**src/rtl/seg_display_ctrl.sv**
```systemverilog
// 8-digit multiplexed 7-segment driver: hex word or one of four 11-bit counters, build option SEG_BCD_EN.
// Latency: an/seg are registered one cycle behind the digit index; inputs are sampled once per frame.
// Backpressure: none; inputs are free-running levels snapshotted at frame start.
module seg_display_ctrl #(
    parameter int unsigned SCAN_DIV = 50000
) (
    input  logic        clk,
    input  logic        reset,
    input  logic [31:0] hex,
    input  logic [10:0] cnt_clk,
    input  logic [10:0] cnt_i,
    input  logic [10:0] cnt_r,
    input  logic [10:0] cnt_j,
    input  logic [2:0]  sel,
    output logic [7:0]  an,
    output logic [7:0]  seg
);

    localparam logic [15:0] DIV_LAST = 16'(SCAN_DIV - 1);

    logic [15:0] div_cnt;
    logic [2:0]  digit;
    logic        live;
    logic [31:0] shadow;
    logic        cnt_mode;
    logic        frame_start;
    logic        src_is_cnt;
    logic [10:0] src_cnt;
    logic [15:0] disp_cnt;
    logic [3:0]  nib;
    logic        dp;
    logic        blank;
    logic [7:0]  seg_nxt;

    function automatic logic [6:0] enc7(input logic [3:0] v);
        case (v)
            4'h0: enc7 = 7'b1000000;
            4'h1: enc7 = 7'b1111001;
            4'h2: enc7 = 7'b0100100;
            4'h3: enc7 = 7'b0110000;
            4'h4: enc7 = 7'b0011001;
            4'h5: enc7 = 7'b0010010;
            4'h6: enc7 = 7'b0000010;
            4'h7: enc7 = 7'b1111000;
            4'h8: enc7 = 7'b0000000;
            4'h9: enc7 = 7'b0010000;
            4'hA: enc7 = 7'b0001000;
            4'hB: enc7 = 7'b0000011;
            4'hC: enc7 = 7'b1000110;
            4'hD: enc7 = 7'b0100001;
            4'hE: enc7 = 7'b0000110;
            default: enc7 = 7'b0001110;
        endcase
    endfunction

    always_comb begin
        src_is_cnt = 1'b1;
        src_cnt    = 11'd0;
        case (sel)
            3'd1:    src_cnt = cnt_clk;
            3'd2:    src_cnt = cnt_i;
            3'd3:    src_cnt = cnt_r;
            3'd4:    src_cnt = cnt_j;
            default: src_is_cnt = 1'b0;
        endcase
    end

    // The first live cycle after reset doubles as the first frame start.
    assign frame_start = !live || (div_cnt == DIV_LAST && digit == 3'd7);

    always_ff @(posedge clk) begin
        if (reset) begin
            div_cnt  <= '0;
            digit    <= '0;
            live     <= 1'b0;
            shadow   <= '0;
            cnt_mode <= 1'b0;
        end else begin
            live <= 1'b1;
            if (live) begin
                if (div_cnt == DIV_LAST) begin
                    div_cnt <= '0;
                    digit   <= digit + 3'd1;
                end else begin
                    div_cnt <= div_cnt + 16'd1;
                end
            end
            if (frame_start) begin
                shadow   <= src_is_cnt ? {21'd0, src_cnt} : hex;
                cnt_mode <= src_is_cnt;
            end
        end
    end

`ifdef SEG_BCD_EN
    logic [10:0] conv_bin;
    logic [15:0] conv_bcd;
    logic [15:0] conv_adj;
    logic [15:0] conv_nxt;
    logic [3:0]  conv_cnt;
    logic        conv_busy;
    logic [15:0] bcd_result;

    // Shift-add-3: bias every BCD nibble of 5 or more before the next left shift.
    always_comb begin
        conv_adj = conv_bcd;
        for (int i = 0; i < 4; i++) begin
            if (conv_bcd[4*i +: 4] >= 4'd5)
                conv_adj[4*i +: 4] = conv_bcd[4*i +: 4] + 4'd3;
        end
        conv_nxt = 16'({conv_adj, conv_bin[10]});
    end

    always_ff @(posedge clk) begin
        if (reset) begin
            conv_bin   <= '0;
            conv_bcd   <= '0;
            conv_cnt   <= '0;
            conv_busy  <= 1'b0;
            bcd_result <= '0;
        end else if (frame_start && src_is_cnt) begin
            conv_bin  <= src_cnt;
            conv_bcd  <= '0;
            conv_cnt  <= '0;
            conv_busy <= 1'b1;
        end else if (conv_busy) begin
            conv_bin <= {conv_bin[9:0], 1'b0};
            conv_bcd <= conv_nxt;
            if (conv_cnt == 4'd10) begin
                bcd_result <= conv_nxt;
                conv_busy  <= 1'b0;
            end else begin
                conv_cnt <= conv_cnt + 4'd1;
            end
        end
    end

    assign disp_cnt = bcd_result;
`else
    assign disp_cnt = shadow[15:0];
`endif

    always_comb begin
        nib   = shadow[{digit, 2'b00} +: 4];
        dp    = 1'b1;
        blank = 1'b0;
        if (cnt_mode) begin
            if (digit[2]) begin
                blank = 1'b1;
                dp    = (digit != 3'd4);
            end else begin
                nib = disp_cnt[{digit[1:0], 2'b00} +: 4];
            end
        end
        seg_nxt = blank ? {dp, 7'h7F} : {dp, enc7(nib)};
    end

    always_ff @(posedge clk) begin
        if (reset) begin
            an  <= 8'hFF;
            seg <= 8'hFF;
        end else if (live) begin
            an  <= ~(8'b1 << digit);
            seg <= seg_nxt;
        end
    end

endmodule

```
**config.mk**
```make
export PLATFORM = ihp-sg13g2
export DESIGN_NAME = seg_display_ctrl
export DESIGN_NICKNAME = d
export VERILOG_FILES = /design/src/rtl/seg_display_ctrl.sv
export SDC_FILE = /design/constraint.sdc
export NUM_CORES = 1
export LEC_CHECK = 0
export BUFFER_PORTS_ARGS = -buffer_cell sg13g2_buf_1
export CAP_MARGIN = 10
export CORE_MARGIN = 22
export CORE_UTILIZATION = 56
export CTS_CLUSTER_SIZE = 8
export DETAILED_ROUTE_END_ITERATION = 8
export PLACE_DENSITY = 0.8
export SLEW_MARGIN = 20
export SYNTH_ARGS = -nofsm -noshare
export SYNTH_HDL_FRONTEND = slang
export SYNTH_SLANG_ARGS = --single-unit
```
**constraint.sdc**
```tcl
create_clock -name clk -period 1.7 [get_ports clk]
set_input_delay 0.255 -clock clk [delete_from_list [all_inputs] [get_ports clk]]
set_output_delay 0.255 -clock clk [all_outputs]
set_load 0.005 [all_outputs]
```
; Word level (Yosys, flattened, before mapping)
; Memory sizes are Yosys's and may differ from the RTL's.
; Index checks and enable logic that the tools add are counted.
[totals]
register_bits = 69
romBits = 112
out_inout_bits = 16
elab_cells = 38
n_memories = 1
[memory_table]
columns = memory, depth, width, read_ports, rd_ports_with_merged_regs, write_ports, line_no
row1 = (no name shown), 16, 7, 1, 0, 0, 36  ; case (v)
[classes]
addsub = 2
eq_ne = 7
shift = 3
muxes = 12
bitwise = 1
n_reduce_logical = 5
[op_table]
columns = operator, count
row1 = $pmux 11 s4, 1
row2 = $mux 32, 1
row3 = $shiftx 32x6->4, 1
row4 = $add 16x1->16 const B, 1
row5 = $eq 16x16->1 const B, 1
row6 = $mux 16, 1
row7 = $shiftx 16x5->4, 1
row8 = $mux 4, 2
row9 = $not 8->8, 1
row10 = $shl 1x3->8 const A, 1
row11 = $mux 7, 1
row12 = $eq 3x2->1 const B, 2
row13 = $eq 3x3->1 const B, 2
row14 = $mux 1, 6
row15 = $reduce_or 4->1, 1
row16 = $add 3x1->3 const B, 1
row17 = $eq 3x1->1 const B, 1
row18 = $ne 3x3->1 const B, 1
row19 = $reduce_and 2->1, 1
row20 = $logic_and 1x1->1, 1
row21 = $logic_not 1->1, 1
row22 = $logic_or 1x1->1, 1

; Logic depth before layout (Yosys ltp)
; Gate-level depths: netlist of run 1.
; An unclocked memory read counts as a cell.
[depth]
word_depth = 5
depth_mapped = 11
mapped_depth_nobuf = 7

; Worst setup path before layout of run 1
; OpenSTA, ideal clock, no wires.
[synth_timing]
kind = reg-to-reg
start = register live
end = register div_cnt[15]
arrival_time_ns = 1.293
slack_ns = 0.287
stages_incl_launch_ff = 11
period_less_slack_ns = 1.413
cell_sequence = dfrbpq_1 -> buf_8 -> and3_1 -> buf_2 -> and4_2 -> and3_1 -> buf_8 -> and4_2 -> nand3_1 -> xnor2_1 -> nor2_2
[synth_lines]
columns = item, line_no
row1 = from (decl), 23  ; logic live;
row2 = from (signal assigned), 75  ; live <= 1'b0;
row3 = from (signal assigned), 79  ; live <= 1'b1;
row4 = to (signal assigned), 85  ; div_cnt <= div_cnt + 16'd1;
row5 = to (decl), 21  ; logic [15:0] div_cnt;

; Final worst setup path of run 1
[layout_timing]
start = register digit[1]
end = register seg[3]
[layout_between]
elab_chain_cells = 5
[layout_lines]
columns = item, line_no
row1 = from (decl), 22  ; logic [2:0] digit;
row2 = from (signal assigned), 83  ; digit <= digit + 3'd1;
row3 = $shiftx 32x6->4 / $shiftx 16x5->4 (equally long branches), "144, 152"
row4 = $mux 4, 148  ; if (digit[2]) begin
row5 = $mux 4 *, 147  ; if (cnt_mode) begin
row6 = $mem_v2 16x7 *, -
row7 = $mux 7 *, 155  ; seg_nxt = blank ? {dp, 7'h7F} : {dp, enc7(nib)};
row8 = to (signal assigned), 164  ; seg <= seg_nxt;
row9 = to (decl), 16  ; output logic [7:0] seg
; Mark *: on every way between the ends. The rest lies on a longest branch, timed or not.
; A chain may end at the register's enable or synchronous reset.

==> impl_metrics.toml, run 1 <==
[setup_path]
crit_type = "reg -> reg"
critPathMaxStageDelay_ns = 0.28
cp_max_fo = 8
cp_common_cell = "nand2_1"
critPathSlowestCell = "mux4_1"
startpoint = "digit[1]"
crit_chain = "buf_1 > mux4_1 > nand2_1 > o21ai_1 > buf_1 > nand2_1 > nand2_1 > a221oi_1 > a21oi_1"
worstPathArrival_ns = 1.75
worst_setup_path_start_kind = "register"
cp.required_ns = 1.91
cp-end-kind = "register"
r2r-start = "digit[1]"

[grt]
grt_use_total_pct = 8.29
overflow = 0
first_global_vias = 4016
grt_pass1_wl_mm = 24.6
antenna_found_initial = 0
grt_max_degree = 17

[detailed_routing]
dr_wl_metal3_mm = 6.60
drc = 0
wl_metal2_mm = 8.20
num_vias = 3929
drt_iter0_markers = 214
avgRoutedWirePerCell_um = 22.1
dr.pass1.iters = 4
wirelength_mm = 15.2
route.metal4.wl_um = 392
routed_via_density = 5.71
drtAntennaViolNets = 0

[clocking]
cts_tree = "done"
cts-hold-fix-buffers = 0
cts_resized = 0
clk_pin_slew_worst_paths_ns = 0.03
cts_sinks = 69
h-tree-depth = 4
cts_made_buffers = 17
clock-root-buffer = "buf_4"
cts_setup_buffers = 0
clockBufferDepth = 2
clock_latency_ns = 0.34

[synthesis]
synthFlopType = "dfrbpq_1"
syn_area_per_cell_um2 = 15.2
synthMuxAreaShare_pct = 3.70
yosysSeqAreaShare_pct = 45.1
synthesis.area_um2 = 7500
yosys.area_share.simple_pct = 24.6
syn_inst = 494
synth_warnings = 1
synth_comb_area_leader = "simple AND/OR/NAND/NOR gates"
synth-compound-area-share_pct = 15.3
synth_cell_types = 35
synth.ff_latch_count = 69
synth_xor_area_share_pct = 3.87

[die]
dieArea_um2 = 25500
core_um2 = 13100
dieHeight_um = 160
io_pins = 97
start_util_pct = 57.4
taps = 0
rows = 30
die_w_um = 160

[placement]
numPlacedInstances = 660
gp_congestion = 0.602
dp.final_hpwl_mm = 12.4
numPortBuffers = 96

[timing]
slew_headroom_pct = 84.6
setup_tns_ns = 0
finClkSkew_ns = 0.00406
hold_viol = 0
fin_crit_ns = 1.54
max_slew.worst_pin.slew_ns = 0.387
finalSetupViolations = 0
slew_viol_final = 0
drv_fanout = 1
max_freq_mhz = 648
final.period_utilization_pct = 90.8
rsz0062_at_grt = "false"

[worst_hold_path]
worstHoldStart = "hex[28]"
min-delay-path-class = "in -> reg"

[run_status]
violations = "fanout limit"
status = "complete, but fails checks"

[pwr]
max-vdd-ir-drop_mv = 10.4
power.density_nw_per_um2 = 418
leakage_nw = 290

[finish]
antenna-diode-count = 0
fin_cells = 688
final_nets = 760
area_delta_synth_final_pct = 21.1
drive_above_1_share_pct = 4.07

[run]
maxCapViolations = 0
-- where the power goes --
part	internal (mW)	total, mW	switching [mW]
sequential	2.24	2.27	0.0275
clock	0.728	1.19	0.459
combinational	0.144	0.346	0.202
-- layout make-up --
type	instances	area (µm²)
tie	69	501
clock buffer	17	392
inverter	22	120
sequential	69	3380
timing repair buffer	145	1060
clock inverter	11	59.9
fill	656	3980
multi-input combinational	355	3570
-- Yosys cell counts (2+ instances only) --
library cell / number / area, µm²
and3_1: 3 / 38.1
dfrbpq_1: 69 / 3380
buf_1: 29 / 210
and4_2: 2 / 32.7
o21ai_1: 26 / 236
nand3b_1: 3 / 38.1
buf_8: 3 / 70.8
buf_4: 2 / 29.0
inv_1: 22 / 120
a22oi_1: 23 / 250
nor3_1: 16 / 145
nand3_1: 41 / 372
xor2_1: 11 / 160
buf_2: 13 / 118
xnor2_1: 9 / 131
and4_1: 2 / 29.0
nand2_1: 49 / 356
nand4_1: 5 / 54.4
and2_1: 19 / 172
nor2b_1: 6 / 54.4
nor2_1: 48 / 348
or2_1: 2 / 18.1
mux2_1: 9 / 163
mux4_1: 3 / 114
nand2b_1: 12 / 109
nor4_1: 3 / 32.7
a21oi_1: 35 / 318
a221oi_1: 22 / 319
-- stage by stage --
| step | total power [mW] | hold slack [ns] | setup slack, ns | area, µm² | utilization (%) |
|---|---|---|---|---|---|
| floorplan | 2.51 | 0.271 | 0.287 | 8000 | - |
| detailed placement | 2.63 | 0.283 | 0.167 | 8630 | 66.1 |
| global placement | 2.61 | 0.279 | 0.268 | 8630 | 66.1 |
| CTS | 3.82 | 0.0845 | 0.143 | 9080 | 69.5 |
| finish | 3.80 | 0.0956 | 0.157 | 9080 | 69.5 |
| global route | 3.94 | 0.0762 | 0.0135 | 9080 | 69.5 |
-- cell usage in the layout (no fill, tap or decap) --
cell / Yosys / layout
buf_2: 13 / 6
o21ai_1: 26 / 26
buf_4: 2 / 1
nand2_2: 1 / 1
a21oi_2: 1 / 1
nor2_2: 1 / 1
nand3b_1: 3 / 3
or2_1: 2 / 2
tiehi: 1 / 69
nand2b_1: 12 / 12
nand4_1: 5 / 5
nor4_1: 3 / 3
nand2_1: 49 / 49
and3_1: 3 / 3
mux4_1: 3 / 3
or4_1: 1 / 1
nor2b_1: 6 / 6
mux2_1: 9 / 9
xor2_1: 11 / 11
a21o_1: 1 / 1
and4_2: 2 / 2
nor3_1: 16 / 16
and4_1: 2 / 2
or3_1: 1 / 1
and2_1: 19 / 19
a22oi_1: 23 / 23
a21oi_1: 35 / 35
nor2_1: 48 / 48
inv_1: 22 / 33
dfrbpq_1: 69 / 69
buf_1: 29 / 139
xnor2_1: 9 / 9
a221oi_1: 22 / 22
buf_8: 3 / 16
nand3_1: 41 / 41
-- cell families after synthesis --
group | count (synthesis)
muxes | 12
xor gates and xnor gates | 20
and+or+nand+nor | 215
other | 1
AOI/OAI and AO/OA | 108
buffers and inverters | 69
DFF | 69
-- metal layers --
metal | vias to the layer above | track usage (%) | share of wire [%]
Metal2 | 1744 | 21.1 | 54
Metal4 | 0 | 0.107 | 2.6
Metal5 | - | 0 | 0
Metal3 | 94 | 12.9 | 43
Metal1 | 2091 | - | -
-- worst max-delay path: cells and delay by family (launching register included) --
kind                   cells  cell delay, ns
AO/OA/AOI/OAI              3            0.33
buffers and inverters      2            0.34
flip-flops                 1            0.25
multiplexers               1            0.28
AND/OR/NAND/NOR            3            0.22
-- final timing paths --
kind | endpoint | slack, ns | cells past startpoint
worst max-delay path | seg[3] | 0.16 | 9
worst min-delay path | shadow[28] | 0.1 | 3
worst min register to register | seg[5] | 0.29 | 2
worst max register to register | seg[3] | 0.16 | 9
-- flip-flops by register name (all words and copies together), names as in the netlist --
signal    flops
digit         3
seg           8
cnt_mode      1
shadow       32
div_cnt      16
live          1
an            8
Note: power is estimated with default switching activity, not from simulation.
==> inputs of run 2 (changes only) <==
- SETUP_SLACK_MARGIN: default -> 0.2
- clock period: 1.7 -> 1.5 ns (I/O delays scaled with it)
==> impl_metrics.toml, run 2 (synthesis results as in run 1) <==
[run_status]
status = "complete, but fails checks"
violations = "fanout limit"

[placement]
dp.final_hpwl_mm = 12.8
numPortBuffers = 96
gp_congestion = 0.568

[finish]
largest_reg_flops = 32
drive_above_1_share_pct = 10.5
area_delta_synth_final_pct = 28.2
top_register = "shadow"
antenna-diode-count = 0
multi_input_area_um2 = 3640
fillCellCount = 578
final_nets = 793
reg_top3 = "shadow: 32 flops, div_cnt: 16 flops"
fin_util_pct = 73.6
final_cell_mix = "153 x buf_1, 69 x tiehi, 58 x dfrbpq_1, 45 x nor2_1, 45 x nand2_1"
layout.area.seq_um2 = 3400
final_common_cell = "buf_1"

[grt]
grt_use_total_pct = 8.58
first_global_vias = 4099
metal2_usage_pct = 22.8
grt_pass1_wl_mm = 25.5
gr-usage-metal4_pct = 0.231
use_metal3_pct = 12.6
overflow = 0
antenna_found_initial = 0
grt_max_degree = 17
grt.busiest_layer = "Metal2"

[setup_path]
crit_type = "reg -> reg"
worst_setup_path_start_kind = "register"
cp.required_ns = 1.71
cp-end-kind = "register"
reg2reg_to = "seg[3]"
rr_worst_depth = 9
worstPathArrival_ns = 1.58
cp_max_fo = 4
r2r-start = "digit[2]"
ff2ff_setup_slack_ns = 0.13

[die]
dieArea_um2 = 25500
core_um2 = 13100
dieHeight_um = 160
taps = 0
io_pins = 97
die_w_um = 160
start_util_pct = 57.4
rows = 30

[detailed_routing]
drc = 0
route.metal4.wl_um = 879
wl_metal2_mm = 9.00
drtAntennaViolNets = 0
avgRoutedWirePerCell_um = 22.9
dr_wl_metal3_mm = 6.63
dr.pass1.iters = 5
drt_iter0_markers = 279
wirelength_mm = 16.5
routed_via_density = 5.85
num_vias = 4221

[timing]
hold_viol = 0
finClkSkew_ns = 0.00508
slew_viol_final = 0
max_slew.worst_pin.slew_ns = 0.379
slew_headroom_pct = 84.9
setup_tns_ns = 0
finalSetupViolations = 0
fin_crit_ns = 1.37
final.period_utilization_pct = 91.1
rsz0062_at_grt = "true"
max_freq_mhz = 732
drv_fanout = 1

[clocking]
cts-hold-fix-buffers = 0
clk_pin_slew_worst_paths_ns = 0.03
h-tree-depth = 4
clock_latency_ns = 0.33
clock-root-buffer = "buf_4"
cts_made_buffers = 17
cts_sinks = 69
cts_tree = "done"
clockBufferDepth = 2

[worst_hold_path]
hold_end = "shadow[29]"
worstHoldStart = "hex[29]"
min-delay-path-class = "in -> reg"
hold_depth = 3

[pwr]
max-vdd-ir-drop_mv = 8.78
leakage_nw = 277
power.density_nw_per_um2 = 452

[run]
maxCapViolations = 0
-- run 2: changes by cell type in the layout (fill, tap and decap cells not counted), sizes merged --
cell,before,now
buf,162,195
-- run 2: area by class of cell --
class                   count  share of cell area (%)
multi-input cells         355                    37.9
flip-flops and latches     69                    35.4
repair buffers            178                    15.6
tie cells                  69                    5.21
clock buffers              17                    4.08
inverters                  22                    1.26
clock inverters            11                   0.623
-- run 2: per-layer routing --
layer | up-vias | share of wire [%]
Metal1 | 2153 | -
Metal2 | 1889 | 55
Metal3 | 177 | 40
Metal4 | 2 | 5.3
Metal5 | - | 0.030
-- run 2: power by group --
group          internal (mW)  total, mW  switching (mW)
clock                  0.825       1.34           0.513
sequential              2.54       2.57          0.0318
combinational          0.195      0.438           0.244
-- run 2: how the worst max path moves through the flow --
stage                     startpoint     endpoint
after floorplan                 live  div_cnt[15]
after global placement      digit[2]       seg[3]
after detailed placement    digit[2]    shadow[0]
after CTS                   digit[1]       seg[0]
after global routing        digit[2]       seg[3]
final                       digit[2]       seg[3]
-- run 2: worst max-delay path: stages, from the launching register on --
cell and delay (ns):
dfrbpq_2 0.21, buf_2 0.10, mux2_1 0.14, o21ai_1 0.06, o21ai_1 0.20, buf_2 0.14
nand2b_2 0.10, nand2_1 0.07, a221oi_1 0.17, a21oi_1 0.06
-- run 2: metrics by stage --
stage	cells	hold slack, ns	total power, mW	cell area [µm²]	setup slack [ns]
2_1_floorplan	562	0.271	2.84	8000	0.151
3_3_place_gp	664	0.279	2.97	8720	0.0785
3_5_place_dp	664	0.281	2.99	8720	0.0192
4_1_cts	699	0.0550	4.34	9320	0.181
5_1_grt	721	0.0498	4.51	9620	0.0474
6_report	721	0.0632	4.35	9620	0.134
-- run 2: timing repair --
item | CTS | global route
pin swaps | 11 | 45
setup endpoints to repair | 43 | 43
resized for setup | 23 | 30
setup buffers | 7 | 22
==> inputs of run 3 (changes only) <==
- CORE_MARGIN: 22 -> default
- MAX_ROUTING_LAYER: default -> Metal4
==> impl_metrics.toml, run 3 (synthesis results as in run 1) <==
[pwr]
leakage_nw = 261
power.density_nw_per_um2 = 444
max-vdd-ir-drop_mv = 8.32

[clocking]
clk_pin_slew_worst_paths_ns = 0.03
h-tree-depth = 4
cts_made_buffers = 17
cts_sinks = 69
clock-root-buffer = "buf_4"
cts_tree = "done"
clockBufferDepth = 2
clock_latency_ns = 0.34

[die]
io_pins = 97
taps = 0
rows = 30
die_w_um = 151
core_um2 = 13100
dieArea_um2 = 22700
dieHeight_um = 151
start_util_pct = 57.4

[timing]
final.period_utilization_pct = 90.5
max_slew.worst_pin.slew_ns = 0.354
drv_fanout = 1
timing.hold.ws_ns = 0.0599
rsz0062_at_grt = "true"
hold_viol = 0
fin_crit_ns = 1.36
slew_viol_final = 0
setup_tns_ns = 0
max_freq_mhz = 737
finalSetupViolations = 0
finClkSkew_ns = 0.00845
slew_headroom_pct = 85.9

[setup_path]
crit_type = "reg -> reg"
worst_setup_path_start_kind = "register"
cp-end-kind = "register"
cp.required_ns = 1.70
cp_max_fo = 5
worstPathArrival_ns = 1.56

[placement]
gp_congestion = 0.757
dp.final_hpwl_mm = 12.5
numPortBuffers = 96

[finish]
reg_top3 = "shadow: 32 flops, div_cnt: 16 flops"
final_common_cell = "buf_1"
final_nets = 801
largest_reg_flops = 32
top_register = "shadow"
final_cell_mix = "158 x buf_1, 69 x tiehi, 62 x dfrbpq_1, 44 x nor2_1, 41 x nand3_1"
drive_above_1_share_pct = 12.3
area_delta_synth_final_pct = 31.8
fillCellCount = 591
antenna-diode-count = 0

[run]
maxCapViolations = 0

[grt]
grt.busiest_layer = "Metal2"
first_global_vias = 4098
grt_pass1_wl_mm = 25.1
grt_max_degree = 17
grt_use_total_pct = 13.3
overflow = 0
use_metal3_pct = 14.1
antenna_found_initial = 0
metal2_usage_pct = 25.4
gr-usage-metal4_pct = 0.224

[detailed_routing]
dr.pass1.iters = 4
routed_via_density = 5.78
num_vias = 4214
drt_iter0_markers = 356
drc = 0
drtAntennaViolNets = 0
wirelength_mm = 16.5
avgRoutedWirePerCell_um = 22.7

[worst_hold_path]
min-delay-path-class = "in -> reg"

[run_status]
violations = "fanout limit"
status = "complete, but fails checks"
[run 3: cell count changes in the layout (fill, tap and decap cells not counted), sizes merged]
cell / previous run / this run
buf: 195 / 203
[run 3: area by class of cell]
| cell class | instances | area, µm² | area share (%) |
|---|---|---|---|
| multi-input combinational | 355 | 3690 | 37.4 |
| sequential | 69 | 3390 | 34.3 |
| timing repair buffer | 186 | 1730 | 17.5 |
| tie | 69 | 501 | 5.07 |
| clock inverter | 11 | 59.9 | 0.606 |
| clock buffer | 17 | 392 | 3.96 |
| inverter | 22 | 120 | 1.21 |
[run 3: worst paths after layout]
check	startpoint	to	slack [ns]	cells after the start
max	div_cnt[0]	shadow[18]	0.14	9
min	hex[12]	shadow[12]	0.06	3
max reg2reg	div_cnt[0]	shadow[18]	0.14	9
min reg2reg	seg[2]	seg[2]	0.29	2
[run 3: metal layers]
metal	wire length (µm)	vias up
Metal5	0	-
Metal4	996	0
Metal3	6480	177
Metal2	9060	1859
Metal1	-	2178
[run 3: critical path, cell delays in order, from the launching register on]
cell,delay (ns)
dfrbpq_2,0.20
nand4_1,0.11
nor4_1,0.15
buf_1,0.11
nand3_1,0.14
nand2_2,0.12
buf_8,0.11
buf_8,0.07
nand3_1,0.10
a21oi_1,0.10
[run 3: stage by stage]
step / cells / setup slack, ns / total power [mW] / cell area [µm²] / util [%]
finish: 729 / 0.143 / 4.39 / 9890 / 75.7
detailed placement: 668 / 0.0659 / 2.99 / 8740 / 66.9
global route: 729 / 0.0103 / 4.54 / 9890 / 75.7
global placement: 668 / 0.101 / 2.97 / 8740 / 66.9
CTS: 706 / 0.191 / 4.34 / 9330 / 71.4
floorplan: 562 / 0.151 / 2.84 / 8000 / -
[run 3: timing repair]
action	4_1_cts	5_1_grt
endpoints found under the setup margin	43	50
setup buffers	10	23
resized for setup	22	62
pin swaps	8	54
hold buffers	0	0
[run 3: report_power, final]
group	internal (mW)	switching, mW
sequential	2.54	0.0333
combinational	0.218	0.256
clock	0.825	0.513
